File: config.mk
export PLATFORM = asap7
export DESIGN_NAME = rf_wb_queue
export DESIGN_NICKNAME = d
export VERILOG_FILES = /design/src/rtl/rf_pkg.sv /design/src/rtl/rf_wb_fwd_match.sv /design/src/rtl/rf_wb_queue.sv
export SDC_FILE = /design/constraint.sdc
export NUM_CORES = 1
export LEC_CHECK = 0
export BUFFER_PORTS_ARGS = -buffer_cell BUFx3_ASAP7_75t_R
export CAP_MARGIN = 20
export CORE_ASPECT_RATIO = 0.5
export CORE_UTILIZATION = 50
export CORNER = TC
export DETAILED_ROUTE_END_ITERATION = 10
export PLACE_DENSITY = 0.7
export SLEW_MARGIN = 20
export SYNTH_ARGS = -nofsm -noshare
export SYNTH_HDL_FRONTEND = slang
export SYNTH_SLANG_ARGS = --single-unit
File: constraint.sdc
# times in ps, capacitances in fF
create_clock -name clk -period 613 [get_ports clk]
set_input_delay 122.6 -clock clk [delete_from_list [all_inputs] [get_ports clk]]
set_output_delay 122.6 -clock clk [all_outputs]
set_load 5 [all_outputs]
File: src/rtl/rf_pkg.sv
// Shared widths and the writeback queue entry type used by rf_wb_queue
// and its forwarding matcher.
package rf_pkg;

  localparam int SEL_W    = 3;
  localparam int DATA_W   = 16;
  localparam int NUM_REGS = 8;

  typedef struct packed {
    logic              valid;
    logic [SEL_W-1:0]  regsel;
    logic [DATA_W-1:0] data;
  } wb_entry_t;

endpackage

File: src/rtl/rf_wb_fwd_match.sv
// Priority matcher for one rf read selector: youngest queued entry wins,
// then the output register; no match gives hit=0, data=0.
module rf_wb_fwd_match #(
  parameter int DEPTH = 4
) (
  input  rf_pkg::wb_entry_t [DEPTH-1:0]  entries,   // index 0 = youngest
  input  rf_pkg::wb_entry_t              out_entry, // valid = rf write in flight
  input  logic [rf_pkg::SEL_W-1:0]       sel,
  output logic                           hit,
  output logic [rf_pkg::DATA_W-1:0]      data
);

  always_comb begin
    hit  = 1'b0;
    data = '0;
    if (out_entry.valid && (out_entry.regsel == sel)) begin
      hit  = 1'b1;
      data = out_entry.data;
    end
    // Walk oldest to youngest so the youngest match is the last assignment.
    for (int i = DEPTH - 1; i >= 0; i--) begin
      if (entries[i].valid && (entries[i].regsel == sel)) begin
        hit  = 1'b1;
        data = entries[i].data;
      end
    end
  end

endmodule

File: src/rtl/rf_wb_queue.sv
// Writeback queue in front of the 8x16 register file: buffers requests,
// drains one per cycle, forwards pending values to both read selectors.
// Optional RF_WB_COALESCE_EN: pushes to a register already queued overwrite it.
module rf_wb_queue #(
  parameter int DEPTH  = 4,
  parameter int DATA_W = rf_pkg::DATA_W,
  parameter int SEL_W  = rf_pkg::SEL_W
) (
  input  logic              clk,
  input  logic              rst,
  input  logic              wb_valid,
  input  logic [SEL_W-1:0]  wb_regsel,
  input  logic [DATA_W-1:0] wb_data,
  output logic              wb_ready,
  input  logic              drain_en,
  output logic [SEL_W-1:0]  writeregsel,
  output logic [DATA_W-1:0] writedata,
  output logic              write,
  input  logic [SEL_W-1:0]  read1regsel,
  input  logic [SEL_W-1:0]  read2regsel,
  output logic              fwd1_hit,
  output logic [DATA_W-1:0] fwd1_data,
  output logic              fwd2_hit,
  output logic [DATA_W-1:0] fwd2_data,
  output logic              err
);

  localparam int PTR_W = $clog2(DEPTH);

  // Handshake: a request transfers on an edge where wb_valid and wb_ready are
  // both 1; wb_ready is a function of pre-edge state (and, with coalescing,
  // of wb_regsel) and never of wb_valid. wb_valid with wb_ready=0 is an
  // overflow: the request is dropped and err latches.

  rf_pkg::wb_entry_t [DEPTH-1:0] mem;
  rf_pkg::wb_entry_t [DEPTH-1:0] by_age;
  rf_pkg::wb_entry_t             out_q;

  logic [PTR_W:0]   wr_ptr;
  logic [PTR_W:0]   rd_ptr;
  logic [PTR_W-1:0] wr_idx;
  logic [PTR_W-1:0] rd_idx;
  logic             full;
  logic             empty;
  logic             pop;
  logic             coal;
  logic             alloc;
  logic             overflow;

  assign wr_idx = wr_ptr[PTR_W-1:0];
  assign rd_idx = rd_ptr[PTR_W-1:0];
  assign empty  = (wr_ptr == rd_ptr);
  assign full   = (wr_ptr[PTR_W] != rd_ptr[PTR_W]) && (wr_idx == rd_idx);
  assign pop    = drain_en && !empty;

`ifdef RF_WB_COALESCE_EN
  logic             match;
  logic [PTR_W-1:0] match_idx;

  always_comb begin
    match     = 1'b0;
    match_idx = '0;
    for (int i = 0; i < DEPTH; i++) begin
      if (mem[i].valid && (mem[i].regsel == wb_regsel)) begin
        match     = 1'b1;
        match_idx = PTR_W'(i);
      end
    end
  end

  // A match on the head that leaves this edge cannot be patched in place;
  // the request takes the slot the pop frees instead.
  assign coal     = wb_valid && match && !(pop && (match_idx == rd_idx));
  assign wb_ready = !full || match;
`else
  assign coal     = 1'b0;
  assign wb_ready = !full;
`endif

  assign alloc    = wb_valid && wb_ready && !coal;
  assign overflow = wb_valid && !wb_ready;

  always_ff @(posedge clk or negedge rst) begin
    if (!rst) begin
      wr_ptr <= '0;
      rd_ptr <= '0;
      mem    <= '0;
      out_q  <= '0;
      err    <= 1'b0;
    end else begin
      if (pop) begin
        out_q             <= mem[rd_idx];
        out_q.valid       <= 1'b1;
        mem[rd_idx].valid <= 1'b0;
        rd_ptr            <= rd_ptr + 1'b1;
      end else begin
        out_q.valid <= 1'b0;
      end
`ifdef RF_WB_COALESCE_EN
      if (coal) begin
        mem[match_idx].data <= wb_data;
      end
`endif
      // When full, alloc reuses the slot being popped; this write must win.
      if (alloc) begin
        mem[wr_idx] <= '{valid: 1'b1, regsel: wb_regsel, data: wb_data};
        wr_ptr      <= wr_ptr + 1'b1;
      end
      if (overflow) begin
        err <= 1'b1;
      end
    end
  end

  assign write       = out_q.valid;
  assign writeregsel = out_q.regsel;
  assign writedata   = out_q.data;

  always_comb begin
    for (int i = 0; i < DEPTH; i++) begin
      by_age[i] = mem[wr_idx - PTR_W'(i + 1)];
    end
  end

  rf_wb_fwd_match #(.DEPTH(DEPTH)) u_fwd1 (
    .entries   (by_age),
    .out_entry (out_q),
    .sel       (read1regsel),
    .hit       (fwd1_hit),
    .data      (fwd1_data)
  );

  rf_wb_fwd_match #(.DEPTH(DEPTH)) u_fwd2 (
    .entries   (by_age),
    .out_entry (out_q),
    .sel       (read2regsel),
    .hit       (fwd2_hit),
    .data      (fwd2_data)
  );

endmodule
==> impl_metrics.toml <==
[run_status]
outcome = "finished, violations left"
violations = "negative setup slack"

[routing]
drt_iter0_markers = 584
top_layer_used = "M6"
dr.pass1.iters = 4
route.vias.total = 13510
routed_length_on_m3_um = 1772
post-route-drc-count = 0
detail_route.wl_per_cell_um = 3.006
m4RoutedLength_um = 956
final_wirelength_um = 4533
detail_route.wirelength.m2_um = 1724
route.antenna.remaining_nets = 0
avgViaCountPerCell = 8.960

[global_route]
grt_util_all_layers = 0.1358
overflow = 0
wire_length_of_the_first_global_routing_pass_um = 6583
grt_max_degree = 119
first_global_vias = 11180

[synth]
synth-seq-area-share = 0.2610
yosys.area_share.simple = 0.2535
synth_fa_ha_area_frac = 0
synthesis.instances = 1300
synth_cell_types = 42
synthesized_area_fraction_occupied_by_ao_oa_aoi_and_oai_cells = 0.3677
ys_ff_latch = 107
synth_xor_area_frac = 0.02186
synth_flop_cell = "DFFASRHQNx1_ASAP7_75t_R"
library_cell_with_the_highest_instance_count_after_synthesis = "AO21x1_ASAP7_75t_R"
synth_comb_area_leader = "compound AO/OA/AOI/OAI gates"
synth_commonest_cells = "170 x AO21x1_ASAP7_75t_R, 141 x OA211x2_ASAP7_75t_R, 127 x NAND2x1_ASAP7_75t_R, 107 x DFFASRHQNx1_ASAP7_75t_R, 101 x INVx1_ASAP7_75t_R"
synthDominantAreaCellType = "DFFASRHQNx1_ASAP7_75t_R"
synthArstFlopShare = 1.000
post-synth-top-area-fraction = 0.2610
synth_top_cells_by_area = "DFFASRHQNx1_ASAP7_75t_R 26%, OA211x2_ASAP7_75t_R 11%, AO21x1_ASAP7_75t_R 9.6%"
avgSynthCellArea_um2 = 0.1195
ys.warnings.count = 1
post_synth_instance_area_um2 = 155.4

[die]
coreArea_um2 = 302.5
floorplan.initialDensity = 0.5138
top_level_ports = 85
fp.dieH_um = 14.47
die_area_um2 = 389.6
rows = 45
dieWidth_um = 26.93

[critical_path]
cp-end-kind = "output pin"
reg2reg_slack_ps = 67
r2r_cells = 8
crit_path_max_fanout = 118
worstSetupPathType = "register to output pin"
critical_path_required_ps = 490
element_type_at_the_critical_path_start = "register"
critical_path_arrival_ps = 499

[timing]
timing_hold_violations_final = 0
period_share = 1.013
final_period_minus_worst_setup_slack_ps = 621.1
unrepaired_setup_endpoints_after_global_routing = "no"
timing.slew.headroom = 0.2906
tightest_pin_transition_ps = 227.0
timing.final.setup_violations = 3
timing.setup.tns_ps = -20.10
fin_skew_ps = 4.967
layout_setup_ws_ps = -8.105
timing_max_transition_violations_final = 0
max_freq_ghz = 1.610

[cells_and_area]
layout.filler_cells = 1668
drive_gt1_frac = 0.3364
n_antenna_cell = 0
design.final.nets = 1442
area.growth.synth_to_final_pct = 6.896

[placed_design]
routabilityCongestion = 0.6479
detailedPlacementHpwl_um = 3436
io_buffer_count = 84

[clocking]
clock-root-buffer = "BUFx8_ASAP7_75t_R"
clock-sinks = 107
cts_hold_buffers = 0
cts_made_buffers = 9
tritoncts_clock_tree = "done"
insertion_delay_to_the_later_sink_of_the_worst_skew_pair_ps = 57
clock_path_buffers = 2
ctsHtreeMaxLevel = 3
clkSlewWorstSetupHoldPaths_ps = 22

[job]
maxCapViolCount = 0

[hold_path]
worst_hold_path.num_cells = 1
holdCritPathClass = "register to register"
[path summary, 6_finish.rpt]
| path | from | endpoint |
|---|---|---|
| min in group asynchronous | rst | err |
| max in group asynchronous | rst | writedata[7] |
| hold reg to reg | err | err |
| setup / recovery | wr_ptr[1] | fwd1_data[5] |
| hold / removal | err | err |
| setup reg to reg | wr_ptr[1] | wr_ptr[2] |
[stage by stage]
stage / instance area [um^2] / util / setup WS [ps] / hold WS, ps / cells
final: 166.1 / 0.5492 / -8.105 / 55.40 / 1508
after floorplan: 160.0 / - / 75.68 / 53.50 / 1406
after global routing: 166.1 / 0.5492 / 0.3968 / 57.00 / 1508
after detailed placement: 162.6 / 0.5376 / 28.67 / 56.48 / 1487
after CTS: 165.3 / 0.5463 / 1.026 / 55.87 / 1503
after global placement: 162.6 / 0.5376 / 34.33 / 54.68 / 1487
[logic make-up after synthesis]
group | after synthesis
buf+inv | 224
other cells | 1
compound gates | 516
flops | 107
xor+xnor | 21
simple gates | 431
[area by class of cell]
type | count | area (um^2) | area share
clock buffers | 12 | 2.129 | 0.01281
clock inverters | 4 | 0.3791 | 0.002282
inverters | 103 | 4.564 | 0.02747
multi-input cells | 968 | 100.4 | 0.6043
flip-flops and latches | 107 | 40.56 | 0.2442
well taps | 90 | 2.624 | 0.01580
tie cells | 107 | 4.680 | 0.02817
repair buffers | 117 | 10.80 | 0.06503
[metal layers]
| metal | up-vias | track usage |
|---|---|---|
| M2 | 7333 | 0.3590 |
| M7 | - | 0 |
| M4 | 99 | 0.08324 |
| M5 | 4 | 0.01859 |
| M3 | 1343 | 0.2117 |
| M6 | 0 | 0 |
| M1 | 4733 | - |
[sequential cells by signal, indices dropped and copies added (netlist names)]
name and count:
mem 80, writedata 16, rd_ptr 3, wr_ptr 3, writeregsel 3, err 1, write 1
[critical path, stage by stage, from the launching register on]
cell and delay [ps]:
DFFASRHQNx1_ASAP7_75t_R 66, BUFx12_ASAP7_75t_R 39, BUFx10_ASAP7_75t_R 40, AND2x2_ASAP7_75t_R 60, AOI21x1_ASAP7_75t_R 25, AND2x2_ASAP7_75t_R 28
AO21x1_ASAP7_75t_R 22, AND3x1_ASAP7_75t_R 26, OA211x2_ASAP7_75t_R 27, AO211x2_ASAP7_75t_R 24, BUFx3_ASAP7_75t_R 23
[cell usage in the layout, fill, tap and decap left out, types with 3 or more instances in the layout]
master and instances:
AND3x1_ASAP7_75t_R 49, TIEHIx1_ASAP7_75t_R 107, DFFASRHQNx1_ASAP7_75t_R 107, AO222x2_ASAP7_75t_R 3, NAND2x1_ASAP7_75t_R 123, AND4x1_ASAP7_75t_R 32, INVx1_ASAP7_75t_R 101, AO22x1_ASAP7_75t_R 7
AO21x1_ASAP7_75t_R 170, AO221x1_ASAP7_75t_R 20, BUFx3_ASAP7_75t_R 109, OAI21x1_ASAP7_75t_R 17, AOI211x1_ASAP7_75t_R 6, OA21x2_ASAP7_75t_R 88, INVx3_ASAP7_75t_R 3, AOI21x1_ASAP7_75t_R 39
AOI22x1_ASAP7_75t_R 4, NOR2x1_ASAP7_75t_R 98, OA211x2_ASAP7_75t_R 141, NAND2x2_ASAP7_75t_R 6, OA222x2_ASAP7_75t_R 5, OR3x1_ASAP7_75t_R 44, NAND3x1_ASAP7_75t_R 7, AND2x2_ASAP7_75t_R 44
OR4x1_ASAP7_75t_R 4, XNOR2x2_ASAP7_75t_R 17, BUFx8_ASAP7_75t_R 11, OR2x2_ASAP7_75t_R 13, AO211x2_ASAP7_75t_R 10, BUFx6f_ASAP7_75t_R 5
[timing repair]
action / in CTS / in global routing
setup buffers: 0 / 4
pin swaps: 0 / 4
setup endpoints to repair: 20 / 34
cloned: 0 / 1
hold endpoints to repair: 0 / 0
resized for setup: 5 / 10
Power is left out: the tool's default activity adds up to more than one toggle a clock period on the data nets, which glitch-free logic cannot reach.
